===== config.mk =====
export PLATFORM = ihp-sg13g2
export DESIGN_NAME = memory_bus_arbiter
export DESIGN_NICKNAME = d
export VERILOG_FILES = /design/src/rtl/memory_bus_arbiter.sv
export SDC_FILE = /design/constraint.sdc
export NUM_CORES = 1
export LEC_CHECK = 0
export ABC_AREA = 1
export BUFFER_PORTS_ARGS = -buffer_cell sg13g2_buf_2
export CAP_MARGIN = 10
export CORE_AREA = 24 24 175 178
export DETAILED_ROUTE_END_ITERATION = 16
export DIE_AREA = 0 0 199 202
export PLACE_DENSITY_LB_ADDON = 0.3
export SYNTH_ARGS = -nofsm -noshare
export SYNTH_HDL_FRONTEND = slang
export SYNTH_SLANG_ARGS = --single-unit

===== constraint.sdc =====
create_clock -name clock -period 1.5 [get_ports clock]
set_clock_uncertainty 0.2 [all_clocks]
set_input_delay 0.3 -clock clock [delete_from_list [all_inputs] [get_ports clock]]
set_output_delay 0.3 -clock clock [all_outputs]
set_load 0.05 [all_outputs]

===== src/rtl/memory_bus_arbiter.sv =====
// memory_bus_arbiter: round-robin N-master to single-slave request arbiter with read-response routing
module memory_bus_arbiter #(
   parameter int NUM_MASTERS     = 4,
   parameter int DATA_WIDTH      = 24,
   parameter int ADDRESS_WIDTH   = 32,
   parameter int MASTER_ID_WIDTH = 8,
   parameter int MAX_OUTSTANDING = 4
) (
   input  logic                                   clock,
   input  logic                                   reset,
   input  logic [NUM_MASTERS*ADDRESS_WIDTH-1:0]   mAddress,
   input  logic [NUM_MASTERS*DATA_WIDTH-1:0]      mData,
   input  logic [NUM_MASTERS-1:0]                 mWrite,
   input  logic [NUM_MASTERS-1:0]                 mValid,
   output logic [NUM_MASTERS-1:0]                 mReady,
   output logic [DATA_WIDTH-1:0]                  mRespData,
   output logic [NUM_MASTERS-1:0]                 mRespValid,
   input  logic [NUM_MASTERS-1:0]                 mRespReady,
   output logic [MASTER_ID_WIDTH-1:0]             msID,
   output logic [ADDRESS_WIDTH-1:0]               msAddress,
   output logic [DATA_WIDTH-1:0]                  msData,
   output logic                                   msWrite,
   output logic                                   msValid,
   input  logic                                   msReady,
   input  logic [MASTER_ID_WIDTH-1:0]             smID,
   input  logic [DATA_WIDTH-1:0]                  smData,
   input  logic                                   smValid,
   output logic                                   smReady,
   output logic [7:0]                             dropCount
);
   localparam int PW = $clog2(NUM_MASTERS);
   localparam int OW = $clog2(MAX_OUTSTANDING + 1);

   logic                       vld_q, vld_d;
   logic [MASTER_ID_WIDTH-1:0] id_q, id_d;
   logic [ADDRESS_WIDTH-1:0]   addr_q, addr_d;
   logic [DATA_WIDTH-1:0]      data_q, data_d;
   logic                       wr_q, wr_d;
   logic [PW-1:0]              ptr_q, ptr_d;
   logic [7:0]                 drop_q, drop_d;
   logic [OW-1:0]              out_q [NUM_MASTERS];
   logic [OW-1:0]              out_d [NUM_MASTERS];
   logic [NUM_MASTERS-1:0]     elig, inc, dec;
   logic                       found, load, grant, hit, resp_hs;
   logic [PW-1:0]              win, rid, idx;
   int                         t;

   assign load      = !vld_q || msReady;
   assign grant     = load && found && !reset;
   assign mReady    = NUM_MASTERS'(grant) << win;
   assign hit       = {1'b0, smID} < (MASTER_ID_WIDTH+1)'(NUM_MASTERS);
   assign rid       = smID[PW-1:0];
   assign smReady   = hit ? mRespReady[rid] : 1'b1;
   assign resp_hs   = smValid && smReady;
   assign mRespData = smData;
   assign msValid   = vld_q;
   assign msID      = id_q;
   assign msAddress = addr_q;
   assign msData    = data_q;
   assign msWrite   = wr_q;
   assign dropCount = drop_q;

   genvar i;
   generate
      for (i = 0; i < NUM_MASTERS; i++) begin : g_m
         assign elig[i]       = mValid[i] && (mWrite[i] || out_q[i] < OW'(MAX_OUTSTANDING));
         assign mRespValid[i] = smValid && hit && rid == PW'(i);
         assign inc[i]        = grant && win == PW'(i) && !mWrite[i];
         assign dec[i]        = resp_hs && hit && rid == PW'(i);
      end
   endgenerate

   // winner search from the pointer upward; the downward loop lets the nearest eligible master overwrite
   always_comb begin
      found = 1'b0;
      win   = '0;
      t     = 0;
      idx   = '0;
      for (int k = NUM_MASTERS - 1; k >= 0; k--) begin
         t   = int'(ptr_q) + k;
         t   = t >= NUM_MASTERS ? t - NUM_MASTERS : t;
         idx = PW'(t);
         if (elig[idx]) begin
            found = 1'b1;
            win   = idx;
         end
      end
   end

   // request slot, pointer and drop counter next state
   always_comb begin
      vld_d  = load ? found : vld_q;
      id_d   = grant ? MASTER_ID_WIDTH'(win) : id_q;
      addr_d = grant ? mAddress[win*ADDRESS_WIDTH +: ADDRESS_WIDTH] : addr_q;
      data_d = grant ? mData[win*DATA_WIDTH +: DATA_WIDTH] : data_q;
      wr_d   = grant ? mWrite[win] : wr_q;
      ptr_d  = grant ? (win == PW'(NUM_MASTERS - 1) ? '0 : win + 1'b1) : ptr_q;
      drop_d = (smValid && !hit && drop_q != 8'hFF) ? drop_q + 8'd1 : drop_q;
   end

   // unanswered-read counters; a simultaneous grant and response cancel out
   always_comb begin
      for (int m = 0; m < NUM_MASTERS; m++)
         out_d[m] = out_q[m] + OW'(inc[m]) - OW'(dec[m]);
   end

   // state registers; reset discards any in-flight slot
   always_ff @(posedge clock) begin
      vld_q  <= reset ? 1'b0 : vld_d;
      ptr_q  <= reset ? '0 : ptr_d;
      drop_q <= reset ? '0 : drop_d;
      id_q   <= id_d;
      addr_q <= addr_d;
      data_q <= data_d;
      wr_q   <= wr_d;
      for (int m = 0; m < NUM_MASTERS; m++)
         out_q[m] <= reset ? '0 : out_d[m];
   end
endmodule

==> results by group, run 1 <==
Run status
  – Outcome: finished, violations left
  – Failing checks: fanout limit, setup timing

Placement
  – GPL Wtd Cong: 0.6297
  – PortBufs: 324
  – Post-DP Area: 0.01322 mm^2
  – Final HPWL from detailed placement: 26,900 um

Synth
  – Seq/Total Area, Yosys: 0.4523
  – Post-synth top area share: 0.4523
  – Largest cells by area after synthesis: dfrbpq_1 (45%), a22oi_1 (11%), nand2_1 (7.2%)
  – Synth Instances: 591
  – Mapped Area: 0.008885 mm^2
  – Seq cells post-synth: 82
  – Synth Area per Inst: 15.03 um^2
  – Distinct cells, synth: 34
  – Synth area leader: dfrbpq_1
  – Synth warnings: 1

Die
  – Die ar.: 0.04020 mm^2
  – Tap Cells: 0
  – Die Wd: 199 um
  – Die span in y: 202 um
  – Placeable core area: 0.02279 mm^2
  – Site row count: 40
  – Ports: 379
  – Starting Density: 0.3899

Finish
  – Multi-input gate area: 0.004017 mm^2
  – Layout fillers: 875
  – Syn-to-layout area delta: 95.53%
  – Most frequent cells in the layout: buf_2 (331), dlygate4sd3_1 (131), buf_1 (87), a22oi_1 (86), tiehi (82)
  – Layout cell share with drive strength beyond 1: 0.3915
  – Cell area after layout: 0.01737 mm^2
  – Most common cell after layout, fill and taps aside: buf_2
  – FF+latch area: 0.004028 mm^2
  – Final #Nets: 1,514

Hold path
  – Worst Hold Class: primary input to flop

CTS
  – Clock Root Buffer: buf_8
  – Worst-Skew Late Latency: 0.30 ns
  – Clk slew on worst S/H paths: 0.03 ns
  – TritonCTS buffer count: 17
  – Total clock sinks: 82
  – TritonCTS clock tree: built
  – H-tree levels: 4
  – Clock Tree Buf Depth: 2

Timing
  – Max-slew headroom: 0.9199
  – Final setup margin: -0.4832 ns
  – RSZ-0062 raised after global routing: yes
  – Hold Vio Cnt, Final: 0
  – Final Cycle Share: 1.322
  – Maximum clock frequency: 0.5042 GHz
  – Final setup fails: 78
  – Setup TNS: -27.84 ns
  – Max-slew violations: 0
  – Fin crit period: 1.983 ns
  – Worst hold slack: 0.01256 ns
  – Worst slew pin tran: 0.2009 ns
  – Max-fanout violation count: 1

Critical path
  – CP Launch Type: flop
  – CP arrival: 1.48 ns
  – Crit. End Element: output pin
  – Crit Path Max Fanout: 7
  – WP data required: 1.00 ns
  – CP Class: flop to output pin

Drt
  – Drt first pass iters: 5
  – Metal3 WL: 16,090 um
  – Max Used Layer: Metal5
  – WL Metal2: 19,890 um
  – DR vias: 7,184
  – DR WL Metal4: 3861 um
  – DR iter-0 viols: 764
  – Vias/cell: 5.724
  – DRC Markers: 0
  – Total Routed Length: 39,890 um
  – Drt wl/cell: 31.78 um
  – Antenna Nets Post-Route: 0

Global route
  – Gr ovfl total: 0
  – Largest net degree at the start of global routing: 17
  – GRT Overall Usage: 0.1251
  – Antenna violations before repair: 1
  – Global-route wire length before repair: 54,600 um
  – Vias in the first global route: 7,043

Power and ir drop
  – Max IR drop VDD: 9029 uV
  – Total power: 0.01171 W
  – Leak: 555.0 nW
  – Cell Pwr Density: 674.2 mW/mm^2

Job
  – Max-Cap Viols: 0
## state kept, by name, summed over array words and instances, names as in the netlist
name and cells:
dropCount 8, ptr_q 2, msValid 1, msWrite 1
msData 24, msAddress 32, out_q 12, msID 2
## where the power goes
group	internal [W]	total (W)	switching, W
registers	0.00406	0.00435	0.000295
clock network	0.00162	0.00239	0.000761
logic	0.00210	0.00498	0.00288
## critical path, cell delays in order (launching register included)
cell and delay, ns:
dfrbpq_2 0.18, buf_8 0.09, inv_8 0.03, nand3_1 0.12
nand3_1 0.08, nand2_2 0.06, nand2_2 0.05, nand3_1 0.17
nand2_2 0.10, buf_1 0.10, nand2_2 0.08, inv_4 0.05
buf_16 0.08
## worst paths after layout
| check | startpoint | endpoint | slack (ns) | cells after the start |
|---|---|---|---|---|
| setup / recovery | ptr_q[0] | mReady[1] | -0.48 | 12 |
| hold / removal | mAddress[68] | msAddress[4] | 0.01 | 3 |
| setup reg to reg | ptr_q[0] | msAddress[28] | -0.45 | 17 |
| hold reg to reg | msID[0] | msID[0] | 0.10 | 2 |
## repair_timing
| item | CTS | global route |
|---|---|---|
| pin swaps | 40 | 56 |
| gates resized for setup | 70 | 62 |
| endpoints found under the setup margin | 80 | 81 |
| setup buffers | 55 | 10 |
| endpoints found under the hold margin | 51 | 7 |
| hold buffers | 122 | 9 |
## cells in the mapped netlist
cell      count
a21o_1        2
a21oi_1      16
a21oi_2       2
a221oi_1     28
a22oi_1      86
and2_1        4
buf_1        41
buf_2        11
buf_4         5
buf_8        10
dfrbpq_1     82
inv_1        28
inv_2         6
inv_4         2
inv_8         1
nand2_1      88
nand2_2      15
nand2b_1      5
nand2b_2      1
nand3_1      53
nand3b_1      1
nand4_1       1
nor2_1       25
nor2_2        6
nor2b_1      37
nor2b_2       2
nor3_1       14
nor3_2        3
nor4_2        1
o21ai_1       5
tiehi         1
tielo         1
xnor2_1       7
xor2_1        1
## cell type report
type / count / area share
sequential: 82 / 0.2319
tie: 88 / 0.03676
clock inverter: 14 / 0.004386
timing repair buffer: 613 / 0.4364
inverter: 37 / 0.01587
antenna: 1 / 0.0003133
clock buffer: 17 / 0.04313
multi-input combinational: 403 / 0.2312
## cells by family (layout without fill, tap and decap cells)
kind of cell	Yosys count	after routing	share of synthesized area
AO/OA/AOI/OAI	139	139	0.1784
other	2	89	0.001634
buffers and inverters	104	681	0.1060
AND/OR/NAND/NOR	256	256	0.2486
XOR/XNOR	8	8	0.01307
flip-flops	82	82	0.4523
## stage by stage
stage / worst slack [ns] / util / std cells
floorplan: -0.3788 / - / 677
global placement: -0.3611 / 0.5795 / 1063
detailed placement: -0.8038 / 0.5802 / 1065
CTS: -0.4248 / 0.7342 / 1237
global route: -0.5686 / 0.7623 / 1255
finish: -0.4832 / 0.7623 / 1255
## routing by layer
metal   vias up  GRT usage
Metal5        -          0
Metal4       12    0.01321
Metal3      504     0.1865
Metal2     3313     0.3148
Metal1     3355          -
Note: power is estimated with default switching activity, not from simulation.
==> run 2, diff against run 1 <==
--- a/config.mk
+++ b/config.mk
@@ -6,10 +6,9 @@
 export NUM_CORES = 1
 export LEC_CHECK = 0
-export ABC_AREA = 1
 export BUFFER_PORTS_ARGS = -buffer_cell sg13g2_buf_2
 export CAP_MARGIN = 10
-export CORE_AREA = 24 24 175 178
+export CORE_AREA = 24 24 183 186
 export DETAILED_ROUTE_END_ITERATION = 16
-export DIE_AREA = 0 0 199 202
+export DIE_AREA = 0 0 207 210
 export PLACE_DENSITY_LB_ADDON = 0.3
 export SYNTH_ARGS = -nofsm -noshare
==> constraint.sdc (replaced) <==
create_clock -name clock -period 1.5 [get_ports clock]
set_clock_uncertainty 0.2 [all_clocks]
set_input_delay 0.15 -clock clock [delete_from_list [all_inputs] [get_ports clock]]
set_output_delay 0.15 -clock clock [all_outputs]
set_load 0.05 [all_outputs]
==> run 2 against run 1 <==
Against the previous run:
- the run still ends with fanout limit, setup timing unresolved
- sequential share of layout area shrank 3.5 points
- via count grew 15%
- die area grew 8.1%
- cell count grew 9.7%
- utilization grew 4.8 points
- highest routed layer unchanged
- non-clock buffer count grew 99
- first-iteration DRC count grew 21%
- register-to-register slack gained 0.17 ns
- critical path type is now flop to flop
- critical endpoint is now msData[14]
- largest power group unchanged
==> results by group, run 2 <==
Drt
  – Drt first pass iters: 5
  – DR iter-0 viols: 928
  – DR vias: 8,262
  – Drt wl/cell: 36.21 um
  – Total Routed Length: 49,870 um
  – Antenna Nets Post-Route: 0
  – Vias/cell: 6.000
  – DRC Markers: 0

Critical path
  – CP arrival: 1.74 ns
  – Reg2reg end: msData[14]
  – Top delay family on crit path: compound AO/OA/AOI/OAI gates
  – Source of the critical timing path: out_q[1][2]
  – Reg2Reg Depth: 11
  – FF-to-FF Start: out_q[1][2]
  – Worst path buffer plus inverter count: 4
  – WP depth: 11
  – Critical Path End: msData[14]
  – CP peak stage delay: 0.19 ns
  – R2R Setup Slk: -0.28 ns
  – CP max stage cell: dfrbpq_2
  – CP Launch Type: flop
  – Crit Path Max Fanout: 6
  – Cell Chain, Critical Path: nand2b_2 > a22oi_1 > o21ai_1 > a21oi_2 > buf_2 > buf_16 > buf_16 > buf_2 > mux2_1 > a22oi_1 > o21ai_1
  – Crit. End Element: flop
  – WP data required: 1.46 ns
  – CP Class: flop to flop

Placement
  – Placed insts: 1,080
  – PortBufs: 324
  – Post-DP Area: 0.01432 mm^2
  – Final HPWL from detailed placement: 26,320 um
  – GPL Wtd Cong: 0.6165
  – Setup Slack @ Placement: -0.3358 ns

Hold path
  – Worst Hold Class: primary input to flop

Synth
  – Distinct cells, synth: 34
  – Largest cells by area after synthesis: dfrbpq_1 (40%), mux2_1 (22%), a22oi_1 (6.9%)
  – Synth Instances: 618
  – Synth warnings: 1
  – Top-count cell post-synth: mux2_1
  – Ys flop type: dfrbpq_1
  – Synth Area per Inst: 16.13 um^2
  – Post-synth top area share: 0.4030
  – Seq cells post-synth: 82
  – Seq/Total Area, Yosys: 0.4030
  – Mapped Area: 0.009970 mm^2
  – Synth area leader: dfrbpq_1
  – Commonest cells in the netlist: mux2_1 (120), dfrbpq_1 (82), inv_1 (68), a22oi_1 (63), o21ai_1 (63)

Timing
  – Fin crit period: 1.778 ns
  – RSZ-0062 raised after global routing: yes
  – Max-slew violations: 0
  – Worst slew pin tran: 0.2109 ns
  – Maximum clock frequency: 0.5625 GHz
  – Hold Vio Cnt, Final: 0
  – Final Cycle Share: 1.185
  – Max-slew headroom: 0.9159
  – Final setup fails: 71
  – Max-fanout violation count: 1
  – Final setup margin: -0.2778 ns

Finish
  – Syn-to-layout area delta: 105.1%
  – Final #Nets: 1,637
  – Layout cell share with drive strength beyond 1: 0.3304
  – Most common cell after layout, fill and taps aside: buf_2
  – Most frequent cells in the layout: buf_2 (344), dlygate4sd3_1 (226), mux2_1 (120), inv_1 (82), tiehi (82)
  – Multi-input gate area: 0.005077 mm^2
  – # diodes: 0
  – Largest register FFs: 32
  – Cell area after layout: 0.02045 mm^2
  – Layout fillers: 814
  – FF+latch area: 0.004024 mm^2
  – Non-Filler Instances: 1,377

Die
  – Tap Cells: 0
  – Placeable core area: 0.02522 mm^2
  – Site row count: 42
  – Starting Density: 0.3953
  – Die ar.: 0.04347 mm^2
  – Ports: 379
  – Die span in y: 210 um
  – Die Wd: 207 um

Job
  – Max-Cap Viols: 0

Global route
  – GRT Overall Usage: 0.1389
  – Global-route wire length before repair: 66,280 um
  – Gr ovfl total: 0
  – Largest net degree at the start of global routing: 17
  – Vias in the first global route: 7,970
  – Antenna violations before repair: 0

Power and ir drop
  – Max IR drop VDD: 6249 uV
  – Leak: 580.8 nW
  – Cell Pwr Density: 513.6 mW/mm^2

CTS
  – Clock Root Buffer: buf_8
  – Worst-Skew Late Latency: 0.30 ns
  – TritonCTS clock tree: built
  – Clock Tree Buf Depth: 2
  – Clk slew on worst S/H paths: 0.03 ns
  – H-tree levels: 4
  – TritonCTS buffer count: 17
  – Total clock sinks: 82

Run status
  – Outcome: finished, violations left
  – Failing checks: fanout limit, setup timing
-- run 2: power by group --
part | switching, W | internal (W)
clock network | 0.000792 | 0.00162
registers | 0.000215 | 0.00358
logic | 0.00217 | 0.00212
-- run 2: cells by family (layout without fill, tap and decap cells) --
kind of cell	count (synthesis)	count (layout)	synth area share
other	2	88	0.001456
muxes	121	121	0.2223
buffers and inverters	138	811	0.09429
AOI/OAI and AO/OA	137	137	0.1376
and+or+nand+nor	122	122	0.1181
DFF	82	82	0.4030
xor gates and xnor gates	16	16	0.02330
-- run 2: layout make-up --
type / instances / share of cell area
clock buffers: 17 / 0.03665
clock inverters: 14 / 0.003727
inverters: 68 / 0.01810
multi-input cells: 396 / 0.2483
flip-flops and latches: 82 / 0.1968
tie cells: 88 / 0.03123
repair buffers: 712 / 0.4652
-- run 2: timing repair --
action / in CTS / in global routing
hold buffers: 226 / 0
setup buffers: 51 / 16
pin swaps: 49 / 51
resized for setup: 87 / 46
setup endpoints to repair: 73 / 78
cloned: 0 / 0
hold endpoints to repair: 61 / 0
-- run 2: worst min path at each step --
stage | startpoint | cells after the start | to | slack [ns]
2_1_floorplan | ptr_q[0] | 2 | ptr_q[0] | 0.09
3_3_place_gp | msID[1] | 2 | msID[1] | 0.08
3_5_place_dp | msID[1] | 2 | msID[1] | 0.08
4_1_cts | mWrite[0] | 5 | out_q[0][0] | 0.005
5_1_grt | mWrite[0] | 5 | out_q[0][0] | 0.04
6_report | mWrite[1] | 5 | out_q[1][1] | 0.02
-- run 2: metal layers --
layer   routed length, um  vias up  global-route usage
Metal3              19300      751              0.1923
Metal4               7005       20             0.03770
Metal5                181        -                   0
Metal1                  -     3628                   -
Metal2              23380     3863              0.3448
-- run 2: worst register-to-register path: stages (launching register included) --
cell and delay [ns]:
dfrbpq_2 0.19, nand2b_2 0.09, a22oi_1 0.13, o21ai_1 0.11, a21oi_2 0.11, buf_2 0.11
buf_16 0.09, buf_16 0.08, buf_2 0.08, mux2_1 0.19, a22oi_1 0.16, o21ai_1 0.11
-- run 2: per-stage QoR --
step / util / hold slack (ns) / power [W] / TNS [ns]
2_1_floorplan: - / 0.09461 / 0.005652 / -0.1490
3_3_place_gp: 0.5673 / 0.07716 / 0.006726 / -9.710
3_5_place_dp: 0.5676 / 0.08461 / 0.006762 / -13.70
4_1_cts: 0.7865 / 0.005273 / 0.009895 / -7.975
5_1_grt: 0.8107 / 0.03752 / 0.01079 / -15.55
6_report: 0.8107 / 0.01819 / 0.01050 / -10.82
==> run 3, diff against run 2 <==
PLACE_DENSITY = 0.85   (was unset)
PLACE_DENSITY_LB_ADDON = unset   (was 0.3)
==> run 3 against run 2 <==
Against the previous run:
- largest cell class unchanged
- combinational power grew 4%
- the run still ends with fanout limit, setup timing unresolved
- via count grew 6.7%
- sequential share of layout area shrank 0.21 points
- sequential power is essentially flat
- critical endpoint is now msData[5]
- power grew 2.5%
- clock-buffer cell count is the same
- largest power group unchanged
- die area is the same
==> results by group, run 3 (synthesis results as in run 2) <==
Die
  – Tap Cells: 0
  – Site row count: 42
  – Die Wd: 207 um
  – Die ar.: 0.04347 mm^2
  – Die span in y: 210 um
  – Ports: 379
  – Placeable core area: 0.02522 mm^2
  – Starting Density: 0.3953

Power and ir drop
  – Flop pwr share: 0.356
  – Internal: 0.007400 W
  – Comb power frac: 0.416
  – Sw frac: 0.3128
  – Total power: 0.01077 W
  – Leak: 572.7 nW
  – Psw: 0.003368 W
  – Max IR drop VDD: 7427 uV
  – Cell Pwr Density: 520.6 mW/mm^2
  – Share of total power in the clock network: 0.229

Timing
  – Max-slew headroom: 0.9021
  – Worst slew pin tran: 0.2455 ns
  – Final Cycle Share: 1.232
  – Maximum clock frequency: 0.5413 GHz
  – Hold Vio Cnt, Final: 0
  – Max-slew violations: 0
  – Final setup fails: 76
  – Fin crit period: 1.847 ns
  – Setup TNS: -16.31 ns
  – Max-fanout violation count: 1
  – RSZ-0062 raised after global routing: yes
  – Final setup margin: -0.3475 ns

Finish
  – Cell area after layout: 0.02069 mm^2
  – Final #Nets: 1,656
  – Layout cell share with drive strength beyond 1: 0.3360
  – Most common cell after layout, fill and taps aside: buf_2
  – Syn-to-layout area delta: 107.5%
  – # diodes: 0
  – Layout fillers: 768
  – Largest register FFs: 32
  – Most frequent cells in the layout: buf_2 (345), dlygate4sd3_1 (226), mux2_1 (119)
  – Final design utilization: 0.8201

Critical path
  – CP peak stage delay: 0.20 ns
  – CP Launch Type: flop
  – Cell Chain, Critical Path: nand2b_2 > a22oi_1 > o21ai_1 > a21oi_2 > buf_8 > buf_16 > buf_2 > mux2_1 > a22oi_1 > o21ai_1
  – Top delay family on crit path: compound AO/OA/AOI/OAI gates
  – R2R Setup Slk: -0.35 ns
  – Crit. End Element: flop
  – Reg2reg end: msData[5]
  – CP max stage cell: dfrbpq_2
  – Source of the critical timing path: out_q[0][2]
  – WP data required: 1.46 ns
  – CP arrival: 1.81 ns
  – FF-to-FF Start: out_q[0][2]
  – CP Class: flop to flop
  – Worst path buffer plus inverter count: 3
  – Reg2Reg Depth: 10
  – Crit Path Max Fanout: 8

Global route
  – Vias in the first global route: 8,261
  – Gr ovfl total: 0
  – Antenna violations before repair: 0
  – Global-route wire length before repair: 71,750 um
  – Largest net degree at the start of global routing: 17
  – GRT Overall Usage: 0.1540

Run status
  – Failing checks: fanout limit, setup timing
  – Outcome: finished, violations left

Hold path
  – Worst Hold Class: primary input to flop
  – Hold Path Origin: mWrite[1]
  – Hold Path Stages: 5
  – Worst hold endpoint: out_q[1][1]

Drt
  – DR iter-0 viols: 1,210
  – DR WL Metal4: 10,130 um
  – Drt wl/cell: 40.31 um
  – Drt first pass iters: 5
  – Metal3 WL: 19,930 um
  – Total Routed Length: 56,270 um
  – Vias/cell: 6.314
  – WL Metal2: 26,040 um
  – DRC Markers: 0
  – Antenna Nets Post-Route: 0
  – DR vias: 8,814

CTS
  – TritonCTS buffer count: 17
  – H-tree levels: 4
  – Clock Tree Buf Depth: 2
  – Worst-Skew Late Latency: 0.29 ns
  – TritonCTS clock tree: built
  – Clk slew on worst S/H paths: 0.03 ns
  – Clock Root Buffer: buf_8
  – Total clock sinks: 82

Placement
  – PortBufs: 324
  – GPL Wtd Cong: 0.6116
  – Post-DP Area: 0.01426 mm^2
  – Setup Slack @ Placement: -0.3233 ns
  – Final HPWL from detailed placement: 27,040 um

Job
  – Max-Cap Viols: 0
[run 3: cell types whose count changed in the layout (fill, tap and decap cells not counted), moves of 2 or more]
cell	previous run	this run
buf_16	45	42
buf_4	6	9
dfrbpq_1	78	76
dfrbpq_2	4	6
buf_8	33	44
buf_1	75	82
[run 3: worst max path at each step]
stage / endpoint / slack, ns / cells after the start
finish: msData[5] / -0.35 / 10
global route: msData[5] / -0.43 / 10
CTS: mReady[3] / -0.26 / 8
detailed placement: msAddress[1] / -0.32 / 11
global placement: msAddress[14] / -0.18 / 10
floorplan: out_q[1][2] / -0.05 / 9
[run 3: cell type report]
type                            instances  area [um^2]  area share
Clock buffer                           17        749.3     0.03622
Timing Repair Buffer                  731         9740      0.4708
Clock inverter                         14        76.20    0.003684
Multi-Input combinational cell        396         5084      0.2458
Sequential cell                        82         4028      0.1947
Inverter                               68        370.1     0.01789
Tie cell                               88        638.7     0.03087
[run 3: worst register-to-register path, delay by kind of cell (launching register included)]
family,cells,stage delay (ns)
AOI/OAI and AO/OA,5,0.70
buffers and inverters,3,0.34
DFF,1,0.20
muxes,1,0.20
and+or+nand+nor,1,0.09
[run 3: through the flow]
stage | std cells | hold WS [ns]
floorplan | 704 | 0.09461
global placement | 1079 | 0.07224
detailed placement | 1081 | 0.08846
CTS | 1375 | 0.02285
global route | 1396 | 0.02756
finish | 1396 | 0.02241
[run 3: timing repair]
item,CTS,global route
endpoints found under the hold margin,59,0
endpoints found under the setup margin,73,79
hold buffers,226,0
gates resized for setup,124,58
pin swaps,52,69
setup buffers,46,42
[run 3: layer usage]
| metal | track usage | up-vias | part of all wire |
|---|---|---|---|
| Metal1 | - | 3649 | - |
| Metal5 | 0.0004037 | - | 0.0031 |
| Metal2 | 0.3859 | 4178 | 0.46 |
| Metal4 | 0.06168 | 32 | 0.18 |
| Metal3 | 0.1937 | 955 | 0.35 |
[run 3: power groups by stage]
stage               Combinational (W)  Clock [W]  Sequential, W
floorplan                     0.00116          0        0.00449
global placement              0.00292          0        0.00374
detailed placement            0.00297          0        0.00376
CTS                           0.00389    0.00240        0.00374
global route                  0.00461    0.00255        0.00385
finish                        0.00448    0.00246        0.00383
